==> config.mk <==
export PLATFORM = ihp-sg13g2
export DESIGN_NAME = mem_stage_flat
export DESIGN_NICKNAME = d
export VERILOG_FILES = /design/src/rtl/scc_pkg.sv /design/src/rtl/mem_stage_if.sv /design/src/rtl/mem_timer.sv /design/src/rtl/mem_stage.sv /design/src/flat_wrapper.sv
export SDC_FILE = /design/constraint.sdc
export NUM_CORES = 1
export LEC_CHECK = 0
export BUFFER_PORTS_ARGS = -buffer_cell sg13g2_buf_4
export CORE_ASPECT_RATIO = 1.4
export CORE_UTILIZATION = 39
export DETAILED_ROUTE_END_ITERATION = 7
export PLACE_DENSITY = 0.74
export SYNTH_ARGS = -nofsm -noshare
export SYNTH_HDL_FRONTEND = slang
export SYNTH_SLANG_ARGS = --single-unit
==> constraint.sdc <==
create_clock -name clk -period 0.9 [get_ports clk]
set_input_delay 0.18 -clock clk [delete_from_list [all_inputs] [get_ports clk]]
set_output_delay 0.18 -clock clk [all_outputs]
set_load 0.01 [all_outputs]
==> src/rtl/scc_pkg.sv <==
// Shared types and defaults for the scalar core memory stage.
package scc_pkg;

  localparam int REG_ADDR_W = 5;
  localparam int DATA_W     = 32;

  typedef enum logic {
    IDLE,
    ACCESS
  } mem_state_t;

endpackage

==> src/rtl/mem_stage_if.sv <==
// Data memory request bus between the memory stage (master) and memory (slave).
interface mem_stage_if #(
  parameter int DATA_W = 32
);

  logic              dmem_req;
  logic              dmem_we;
  logic [DATA_W-1:0] dmem_addr;
  logic [DATA_W-1:0] dmem_wdata;
  logic [DATA_W-1:0] dmem_rdata;
  logic              dmem_ack;

  modport master (
    output dmem_req,
    output dmem_we,
    output dmem_addr,
    output dmem_wdata,
    input  dmem_rdata,
    input  dmem_ack
  );

  modport slave (
    input  dmem_req,
    input  dmem_we,
    input  dmem_addr,
    input  dmem_wdata,
    output dmem_rdata,
    output dmem_ack
  );

endinterface

==> src/rtl/mem_timer.sv <==
// Ack timeout counter; expired fires on the last allowed wait cycle.
module mem_timer #(
  parameter int TIMEOUT = 255
) (
  input  logic clk,
  input  logic rst,
  input  logic clear,
  input  logic enable,
  output logic expired
);

  logic [7:0] count;

  always_ff @(posedge clk) begin
    if (rst || clear) begin
      count <= '0;
    end else if (enable) begin
      count <= count + 8'd1;
    end
  end

  // The count reaches TIMEOUT on the edge that ends this cycle.
  assign expired = enable && (count == 8'(TIMEOUT - 1));

endmodule

==> src/rtl/mem_stage.sv <==
// Pipeline memory stage: passes ALU results, runs one load/store at a time.
// Define MEM_ALIGN_CHECK_EN to fault misaligned memory ops instead of issuing.
module mem_stage #(
  parameter int DATA_W  = scc_pkg::DATA_W,
  parameter int TIMEOUT = 255
) (
  input  logic                          clk,
  input  logic                          rst,
  input  logic                          ex_valid,
  input  logic [DATA_W-1:0]             ex_result,
  input  logic [DATA_W-1:0]             ex_store_data,
  input  logic                          ex_mem_read,
  input  logic                          ex_mem_write,
  input  logic                          ex_reg_write,
  input  logic [scc_pkg::REG_ADDR_W-1:0] ex_rd,
  output logic                          stall,
  mem_stage_if.master                   dmem,
  output logic                          wb_valid,
  output logic                          wb_reg_write,
  output logic [DATA_W-1:0]             wb_data,
  output logic [scc_pkg::REG_ADDR_W-1:0] wb_rd,
  output logic                          fault
);

  import scc_pkg::*;

  mem_state_t              state, state_n;
  logic                    req_q, req_n;
  logic                    we_q, we_n;
  logic [DATA_W-1:0]       addr_q, addr_n;
  logic [DATA_W-1:0]       wdata_q, wdata_n;
  logic [REG_ADDR_W-1:0]   rd_q, rd_n;
  logic                    rw_q, rw_n;
  logic                    wb_valid_n;
  logic                    wb_rw_n;
  logic [DATA_W-1:0]       wb_data_n;
  logic [REG_ADDR_W-1:0]   wb_rd_n;
  logic                    fault_n;
  logic                    mem_op;
  logic                    misaligned;
  logic                    tmr_clear;
  logic                    tmr_en;
  logic                    tmr_expired;

  assign mem_op = ex_mem_read | ex_mem_write;

`ifdef MEM_ALIGN_CHECK_EN
  assign misaligned = |ex_result[1:0];
`else
  assign misaligned = 1'b0;
`endif

  assign tmr_clear = (state == IDLE);
  assign tmr_en    = (state == ACCESS) && !dmem.dmem_ack;

  mem_timer #(
    .TIMEOUT (TIMEOUT)
  ) u_timer (
    .clk     (clk),
    .rst     (rst),
    .clear   (tmr_clear),
    .enable  (tmr_en),
    .expired (tmr_expired)
  );

  always_comb begin
    state_n    = state;
    req_n      = req_q;
    we_n       = we_q;
    addr_n     = addr_q;
    wdata_n    = wdata_q;
    rd_n       = rd_q;
    rw_n       = rw_q;
    wb_valid_n = 1'b0;
    wb_rw_n    = 1'b0;
    wb_data_n  = wb_data;
    wb_rd_n    = wb_rd;
    fault_n    = 1'b0;
    unique case (state)
      IDLE: begin
        unique case (1'b1)
          !ex_valid: ;
          mem_op && misaligned: begin
            wb_valid_n = 1'b1;
            wb_rd_n    = ex_rd;
            fault_n    = 1'b1;
          end
          mem_op && !misaligned: begin
            state_n = ACCESS;
            req_n   = 1'b1;
            we_n    = ex_mem_write;
            addr_n  = ex_result;
            wdata_n = ex_store_data;
            rd_n    = ex_rd;
            rw_n    = ex_reg_write;
          end
          default: begin
            wb_valid_n = 1'b1;
            wb_data_n  = ex_result;
            wb_rd_n    = ex_rd;
            wb_rw_n    = ex_reg_write;
          end
        endcase
      end
      ACCESS: begin
        unique case (1'b1)
          dmem.dmem_ack: begin
            state_n    = IDLE;
            req_n      = 1'b0;
            we_n       = 1'b0;
            wb_valid_n = 1'b1;
            wb_rd_n    = rd_q;
            if (!we_q) begin
              wb_data_n = dmem.dmem_rdata;
              wb_rw_n   = rw_q;
            end
          end
          tmr_expired: begin
            state_n    = IDLE;
            req_n      = 1'b0;
            we_n       = 1'b0;
            wb_valid_n = 1'b1;
            wb_rd_n    = rd_q;
            fault_n    = 1'b1;
          end
          default: ;
        endcase
      end
      default: state_n = IDLE;
    endcase
  end

  always_ff @(posedge clk) begin
    if (rst) begin
      state        <= IDLE;
      req_q        <= 1'b0;
      we_q         <= 1'b0;
      addr_q       <= '0;
      wdata_q      <= '0;
      rd_q         <= '0;
      rw_q         <= 1'b0;
      wb_valid     <= 1'b0;
      wb_reg_write <= 1'b0;
      wb_data      <= '0;
      wb_rd        <= '0;
      fault        <= 1'b0;
    end else begin
      state        <= state_n;
      req_q        <= req_n;
      we_q         <= we_n;
      addr_q       <= addr_n;
      wdata_q      <= wdata_n;
      rd_q         <= rd_n;
      rw_q         <= rw_n;
      wb_valid     <= wb_valid_n;
      wb_reg_write <= wb_rw_n;
      wb_data      <= wb_data_n;
      wb_rd        <= wb_rd_n;
      fault        <= fault_n;
    end
  end

  // Stall decodes the state register only, never an input.
  assign stall           = (state == ACCESS);
  assign dmem.dmem_req   = req_q;
  assign dmem.dmem_we    = we_q;
  assign dmem.dmem_addr  = addr_q;
  assign dmem.dmem_wdata = wdata_q;

endmodule

==> src/flat_wrapper.sv <==
// flat-port wrapper written by rule: the top's interface ports become plain ports
module mem_stage_flat import scc_pkg::*;
#(
  parameter int DATA_W  = scc_pkg::DATA_W,
  parameter int TIMEOUT = 255
)
  (clk, rst, ex_valid, ex_result, ex_store_data, ex_mem_read, ex_mem_write, ex_reg_write, ex_rd, stall, wb_valid, wb_reg_write, wb_data, wb_rd, fault, dmem_dmem_req, dmem_dmem_we, dmem_dmem_addr, dmem_dmem_wdata, dmem_dmem_rdata, dmem_dmem_ack);
  mem_stage_if #(.DATA_W(DATA_W)) dmem_i ();
  input  logic clk;
  input  logic rst;
  input  logic ex_valid;
  input  logic [DATA_W-1:0] ex_result;
  input  logic [DATA_W-1:0] ex_store_data;
  input  logic ex_mem_read;
  input  logic ex_mem_write;
  input  logic ex_reg_write;
  input  logic [scc_pkg::REG_ADDR_W-1:0] ex_rd;
  output logic stall;
  output logic wb_valid;
  output logic wb_reg_write;
  output logic [DATA_W-1:0] wb_data;
  output logic [scc_pkg::REG_ADDR_W-1:0] wb_rd;
  output logic fault;
  output wire logic [$bits(dmem_i.dmem_req)-1:0] dmem_dmem_req;
  output wire logic [$bits(dmem_i.dmem_we)-1:0] dmem_dmem_we;
  output wire logic [$bits(dmem_i.dmem_addr)-1:0] dmem_dmem_addr;
  output wire logic [$bits(dmem_i.dmem_wdata)-1:0] dmem_dmem_wdata;
  input wire logic [$bits(dmem_i.dmem_rdata)-1:0] dmem_dmem_rdata;
  input wire logic [$bits(dmem_i.dmem_ack)-1:0] dmem_dmem_ack;
  assign dmem_dmem_req = dmem_i.dmem_req;
  assign dmem_dmem_we = dmem_i.dmem_we;
  assign dmem_dmem_addr = dmem_i.dmem_addr;
  assign dmem_dmem_wdata = dmem_i.dmem_wdata;
  assign dmem_i.dmem_rdata = dmem_dmem_rdata;
  assign dmem_i.dmem_ack = dmem_dmem_ack;
  mem_stage #(.DATA_W(DATA_W), .TIMEOUT(TIMEOUT)) u_core (.clk(clk), .rst(rst), .ex_valid(ex_valid), .ex_result(ex_result), .ex_store_data(ex_store_data), .ex_mem_read(ex_mem_read), .ex_mem_write(ex_mem_write), .ex_reg_write(ex_reg_write), .ex_rd(ex_rd), .stall(stall), .dmem(dmem_i), .wb_valid(wb_valid), .wb_reg_write(wb_reg_write), .wb_data(wb_data), .wb_rd(wb_rd), .fault(fault));
endmodule
# After elaboration in Yosys (flattened, before gate mapping)
# Index checks and enable logic that the tools add are counted.
# totals
reg_bits	121
latchBits	0
ramBits	0
rom_bits	0
input_bits	108
word_cells	63
memories	0
# classes
addsub	1
n_mul	0
n_div	0
n_lt_le_gt_ge	0
eq_ne	7
n_shift	0
n_mux	31
n_bitwise	2
n_reduce_logical	9
# ops
cell	n
$mux W32	4
$pmux W32 S2	1
$mux W1	16
$mux W5	3
$pmux W1 S2	6
$ne A2 B2 Y1 const B	5
$pmux W5 S2	1
$reduce_and A3 Y1	3
$add A8 B1 Y8 const B	1
$eq A8 B8 Y1 const B	1
$reduce_and A4 Y1	1
$logic_and A1 B1 Y1	2
$ne A2 B1 Y1 const B	1
$reduce_or A2 Y1	1
$logic_not A1 Y1	1
$logic_or A1 B1 Y1	1
$not A1 Y1	1
$or A1 B1 Y1	1

# Depth between registers and ports, before layout
# Gate-level depths: netlist (run 1).
# depth
word_depth	6
ltp_mapped	8
mapped_depth_nobuf	4

# By module
# Synthesis (run 1) repeated with hierarchy kept, for this count alone.
# hier_totals
cells_unflattened	641
area_unflattened_um2	10997.0
# modules_own_cells
module	instances	cells_each	area_per_inst_um2
mem_stage	1	597	10254.9
mem_timer	1	44	742.1

# Worst setup path before layout (run 1)
# No wires, ideal clock.
# synth_path
path_kind	reg2reg
startpoint	register u_core.state, in the netlist u_core.stall
endpoint	register u_core.wb_data[30]
setup_ps	117
t_arrival_ps	858
slack_ps	-75
path_stages_with_launch	8
synth_period_minus_slack_ps	975
path_cell_list	dfrbpq_1 buf_8 nand3b_1 buf_2 o21ai_1 buf_4 mux2_1 and2_1
# synth_between
elab_chain_len	3
# synth_lines
item	line_no	source
from (decl)	mem_stage.sv:27	mem_state_t state, state_n;
from (signal assigned)	mem_stage.sv:148	state <= state_n;
$not A1 Y1 (no line)	-	
$ne A2 B2 Y1 (no line)	-	
$reduce_and A4 Y1 (no line)	-	
to (signal assigned)	mem_stage.sv:157	wb_data <= wb_data_n;
to (decl)	mem_stage.sv:20	output logic [DATA_W-1:0] wb_data,
# Several ways; a longest one is shown, not always the timed one.
# A chain may end at the register's enable or synchronous reset.

# Worst setup path after layout (run 1)
# layout_path
startpoint	register u_core.state, in the netlist u_core.stall
endpoint	register u_core.wb_data[24]
# The elaborated chain is that of the path after synthesis.

==> impl_metrics.toml, run 1 <==
[cts]
cts.path.max_buffers = 3
cts_buffers = 49
htree_levels = 5
clk_latency_ps = 370
clk_pin_slew_worst_paths_ps = 20
cts_tree = "done"
root_buffer = "buf_8"
clock-sinks = 121

[floorplanning]
ios = 215
initial_core_util = 0.398
die_area_um2 = 39200
fp.dieW_um = 172
core_um2 = 25900
die_y_um = 227
well_tap_count = 0
rows = 50

[timing]
finalCritPeriodShare = 1.15
fin_crit_ps = 1040
rsz0062_at_grt = "yes"
slew_headroom = 0.889
tightest_slew_ps = 279
maxSlewViolCount = 0
final-hold-violation-count = 0
finalSetupViolations = 119
fin_skew_ps = 11.7
finalWorstSetupSlack_ps = -136
drv_fanout = 1
whs_ps = 62.0
max_freq_mhz = 965

[job]
drv_cap = 0

[worst_setup_path]
crit_path_end_kind = "flop"
startpoint_type = "flop"
crit_fanout = 8
cp.arrival_ps = 1280
path_cells = "buf_2 -> nand3b_1 -> buf_4 -> buf_4 -> a221oi_1 -> nor3_2"
slowest_stage = "dfrbpq_2"
cp_num_buf_inv = 3
cp.depth = 6
max_stage_delay_ps = 200
path_delay_family = "buffers and inverters"
crit_required_ps = 1140
rr_worst_depth = 6
cpMostUsedCell = "buf_4"
rrSetupSlack_ps = -140
critPathKind = "flop to flop"

[drt]
wl_metal4_um = 1410
drt-pass1-iter-count = 5
wl_um = 31400
vias = 6008
ant_nets = 0
first_iter_violations = 402
wl_per_cell_um = 28.2
dr_wl_metal3_um = 11900
route.detailed.drc = 0
via_per_inst = 5.38
metal2_length_um = 18100

[power]
powerDensity_nw_per_um2 = 919
leakage_nw = 650
ir_drop_mv = 47.2

[min_path]
hold_depth = 3
worstHoldPathType = "input port to flop"

[layout]
fillers = 1025
antennaDiodeCount = 0
fin_nets = 1218
fin_cells = 1116
area_growth_pct = 85.0
drive_above_1_share = 0.487

[grt]
grt_pass1_wl_um = 45700
grt.overflow.total = 0
grt.total_usage = 0.105
grt_pass1_vias = 6144
grt_max_degree = 17
antenna_found_initial = 0

[synth]
synth_xor_area_frac = 0.00987
synth.area.top_cells = "dfrbpq_1 58%, nand2_1 10%, a21oi_1 6.5%, a221oi_1 5.1%, nor2b_1 3.6%"
synth_simple_gate_area_share = 0.221
ys_warn_count = 1
synth.top_cell.area_share = 0.576
synth_largest_area_cell = "dfrbpq_1"
synthMuxAreaShare = 0.00353
synth_flop_cell = "dfrbpq_1"
yosysUniqueCellTypes = 29
synth_comb_area_leader = "simple AND/OR/NAND/NOR gates"
yosys-top-cells-count = "145 x nand2_1, 121 x dfrbpq_1, 74 x a21oi_1, 49 x nor2_1, 41 x nor2b_1"
yosysMostFrequentCell = "nand2_1"
synth_compound_area_frac = 0.124
netlist_instances = 591
syn_area_um2 = 10300
ys_ff_latch = 121
synth_seq_area_share = 0.576
syn_avg_cell_area_um2 = 17.4

[placement]
port_buffers = 214
placed_cells = 979
globalplace.congestion = 0.550
hpwlAfterDp_um = 20700

[run_status]
status = "complete, but fails checks"
violations = "max-fanout violations, negative setup slack"
-- worst min-delay path: cells and delay by family --
| family | cells | cell delay (ps) |
|---|---|---|
| compound gates | 1 | 110 |
| buf+inv | 1 | 60 |
| simple gates | 1 | 40 |
-- final timing paths --
kind	endpoint	from
setup reg to reg	u_core.wb_data[24]	u_core.stall
hold / removal	u_core.wb_data[26]	dmem_dmem_rdata[26]
setup / recovery	u_core.wb_data[24]	u_core.stall
hold reg to reg	u_core.dmem.dmem_wdata[7]	u_core.dmem.dmem_wdata[7]
-- routing by layer --
metal	GRT usage	share of wire	vias up
Metal1	-	-	3038
Metal2	0.291	0.58	2777
Metal3	0.142	0.38	191
Metal4	0.00204	0.045	2
Metal5	0	0.000032	-
-- stage by stage --
stage	worst slack (ps)	utilization	cell area (um^2)	total power [mW]	setup TNS, ps
2_1_floorplan	-45.8	-	11200	8.54	-774
3_3_place_gp	-119	0.574	14800	9.43	-7760
3_5_place_dp	-135	0.574	14800	9.45	-10220
4_1_cts	-124	0.724	18700	17.4	-8700
5_1_grt	-163	0.737	19000	18.1	-13810
6_report	-136	0.737	19000	17.5	-9440
-- layout by cell type (no fill, tap or decap), types with 2 or more instances in the layout --
cell           count
xor2_1             6
nand4_1            4
a21oi_1            2
o21ai_1            8
dlygate4sd3_1     70
nor3_1            18
nand3_1            3
a221oi_1          36
nor2_2            26
nand2_2           72
nor3_2            14
a21oi_2           72
buf_4            233
mux2_1             2
dfrbpq_2          24
buf_8             51
dfrbpq_1          97
buf_16            30
and2_1             3
buf_1             47
nand2_1           74
or2_1              2
inv_1             10
tiehi            121
buf_2             19
nor2_1            24
nor2b_1           40
-- cells by family (layout without fill, tap and decap cells) --
family          Yosys count  after routing
compound gates          119            119
buf+inv                  55            460
other cells               1            121
mux                       2              2
simple gates            286            286
xor+xnor                  7              7
flops                   121            121
-- layout make-up --
class,instances,area [um^2],area share
timing repair buffer,400,6090,0.320
sequential,121,5970,0.314
multi-input combinational,414,4540,0.238
clock buffer,50,1510,0.0794
tie,121,878,0.0461
clock inverter,7,38.1,0.00200
inverter,3,16.3,0.000857
-- power by group --
part           switching, mW  total, mW  internal, mW
registers              0.133       7.85          7.71
logic                  0.954       2.21          1.26
clock network           2.14       7.44          5.29
total                   3.23       17.5          14.3
-- repair_timing --
action / 4_1_cts / 5_1_grt
pin swaps: 116 / 70
setup buffers: 9 / 1
hold buffers: 70 / 0
endpoints found under the setup margin: 111 / 142
gates cloned: 0 / 0
resized for setup: 174 / 72
endpoints found under the hold margin: 71 / 0
-- flip-flops by register name, indices dropped and copies added (netlist names) --
| name | count |
|---|---|
| u_core.dmem.dmem_addr | 32 |
| u_core.dmem.dmem_req | 1 |
| u_core.dmem.dmem_wdata | 32 |
| u_core.dmem.dmem_we | 1 |
| u_core.fault | 1 |
| u_core.rd_q | 5 |
| u_core.rw_q | 1 |
| u_core.stall | 1 |
| u_core.u_timer.count | 8 |
| u_core.wb_data | 32 |
| u_core.wb_rd | 5 |
| u_core.wb_reg_write | 1 |
| u_core.wb_valid | 1 |
Note: power is estimated with default switching activity, not from simulation.
==> run 2, diff against run 1 <==
- CAP_MARGIN: unset -> 20
- PLACE_DENSITY: 0.74 -> 0.72
- SKIP_LAST_GASP: unset -> 1
- clock period: 0.9 -> 1.1 ns (I/O delays scaled with it)
==> impl_metrics.toml, run 2 (same netlist as run 1, synthesis figures left out) <==
[worst_setup_path]
max_stage_delay_ps = 230
cp_num_buf_inv = 2
crit_required_ps = 1330
critPathKind = "flop to flop"
crit_fanout = 8
startpoint_type = "flop"
crit_path_end_kind = "flop"
path_delay_family = "buffers and inverters"
path_cells = "nand3b_1 -> buf_4 -> buf_2 -> a221oi_1 -> nor3_2"
slowest_stage = "a221oi_1"
cp.arrival_ps = 1320

[power]
internal_power_mw = 11.3
seqPwrFrac = 0.465
p_sw_frac = 0.175
p_switching_mw = 2.41
powerDensity_nw_per_um2 = 839
ir_drop_mv = 18.5
leakage_nw = 720
clkPwrFrac = 0.439
share_comb_of_total_power = 0.096

[cts]
clock-sinks = 121
htree_levels = 5
cts_tree = "done"
clk_pin_slew_worst_paths_ps = 20
cts_buffers = 49
clk_latency_ps = 360
root_buffer = "buf_8"
cts.path.max_buffers = 3

[floorplanning]
initial_core_util = 0.398
fp.dieW_um = 172
ios = 215
rows = 50
well_tap_count = 0
die_y_um = 227
core_um2 = 25900
die_area_um2 = 39200

[grt]
busiest_layer = "Metal2"
antenna_found_initial = 0
grt.total_usage = 0.0890
grt_max_degree = 17
use_metal2 = 0.226
metal4_usage = 0
grt_pass1_wl_um = 39200
grt.overflow.total = 0
grtUsagemetal3 = 0.137
grt_pass1_vias = 5524

[drt]
first_iter_violations = 324
via_per_inst = 5.17
wl_per_cell_um = 25.3
ant_nets = 0
wl_um = 25900
route.detailed.drc = 0
drt-pass1-iter-count = 4
vias = 5281

[layout]
mostFrequentLayoutCell = "buf_4"
drive_above_1_share = 0.317
regArea_um2 = 5930
multi_input_area_um2 = 3720
post-route-util = 0.634
final_cell_mix = "228 x buf_4, 145 x nand2_1, 121 x tiehi"
fin_nets = 1125
area_growth_pct = 59.2
antennaDiodeCount = 0
fillers = 1358

[timing]
tightest_slew_ps = 221
fin_skew_ps = 6.92
finalSetupViolations = 0
rsz0062_at_grt = "yes"
maxSlewViolCount = 0
finalWorstSetupSlack_ps = 14.2
drv_fanout = 1
max_freq_mhz = 921
finalCritPeriodShare = 0.987
final-hold-violation-count = 0
fin_crit_ps = 1090
slew_headroom = 0.912

[placement]
port_buffers = 214
globalplace.congestion = 0.534
hpwlAfterDp_um = 20600
place_ws_ps = -40.7

[job]
drv_cap = 0

[run_status]
violations = "max-fanout violations"
status = "complete, but fails checks"

[min_path]
worstHoldPathType = "input port to flop"
-- run 2: cell count changes in the layout (fill, tap and decap cells not counted), moves of 24 or more --
cell / previous run / this run
a21oi_2: 72 / 1
a21oi_1: 2 / 73
dlygate4sd3_1: 70 / 3
nor2_1: 24 / 48
nand2_1: 74 / 145
nor2_2: 26 / 2
nand2_2: 72 / 1
-- run 2: what timing repair did --
item | in CTS | in global routing
pin swaps | 2 | 5
setup buffers | 2 | 7
setup endpoints to repair | 3 | 48
hold buffers | 0 | 3
resized for setup | 6 | 12
endpoints found under the hold margin | 0 | 3
-- run 2: worst register-to-register path, delay by kind of cell (launching register included) --
kind | cells | stage delay [ps]
flip-flops | 1 | 220
AO/OA/AOI/OAI | 1 | 230
AND/OR/NAND/NOR | 2 | 230
buffers and inverters | 2 | 280
-- run 2: power groups by stage --
stage | clock, mW | combinational [mW] | sequential [mW]
finish | 6.04 | 1.32 | 6.39
global route | 6.36 | 1.44 | 6.41
CTS | 6.11 | 1.30 | 6.39
detailed placement | 0 | 1.28 | 6.44
global placement | 0 | 1.27 | 6.43
floorplan | 0 | 0.511 | 6.46
-- run 2: worst paths after layout --
check,startpoint,to,slack [ps],cells after the start
setup / recovery,u_core.dmem.dmem_we,u_core.wb_data[24],10,5
hold / removal,ex_store_data[7],u_core.dmem.dmem_wdata[7],30,3
setup reg to reg,u_core.dmem.dmem_we,u_core.wb_data[24],10,5
hold reg to reg,u_core.rd_q[0],u_core.rd_q[0],290,2
-- run 2: final cells by class --
class / instances / share of cell area
tie: 121 / 0.0536
clock buffer: 49 / 0.0918
multi-input combinational: 414 / 0.227
clock inverter: 7 / 0.00233
sequential: 121 / 0.362
timing repair buffer: 307 / 0.262
inverter: 3 / 0.000997
-- run 2: per-stage QoR --
step / TNS [ps] / total power, mW / std cells / area [um^2] / hold WS (ps)
finish: 0 / 13.8 / 1022 / 16400 / 26.3
global route: -236 / 14.2 / 1022 / 16400 / 1.19
CTS: 0 / 13.8 / 1012 / 16200 / 7.56
detailed placement: -280 / 7.72 / 954 / 14600 / 287
global placement: -66.3 / 7.70 / 954 / 14600 / 284
floorplan: 0 / 6.97 / 711 / 11200 / 278
-- run 2: layer usage --
| metal | part of all wire | wire, um |
|---|---|---|
| Metal2 | 0.55 | 14100 |
| Metal3 | 0.44 | 11400 |
| Metal4 | 0.015 | 376 |
| Metal5 | 0 | 0 |
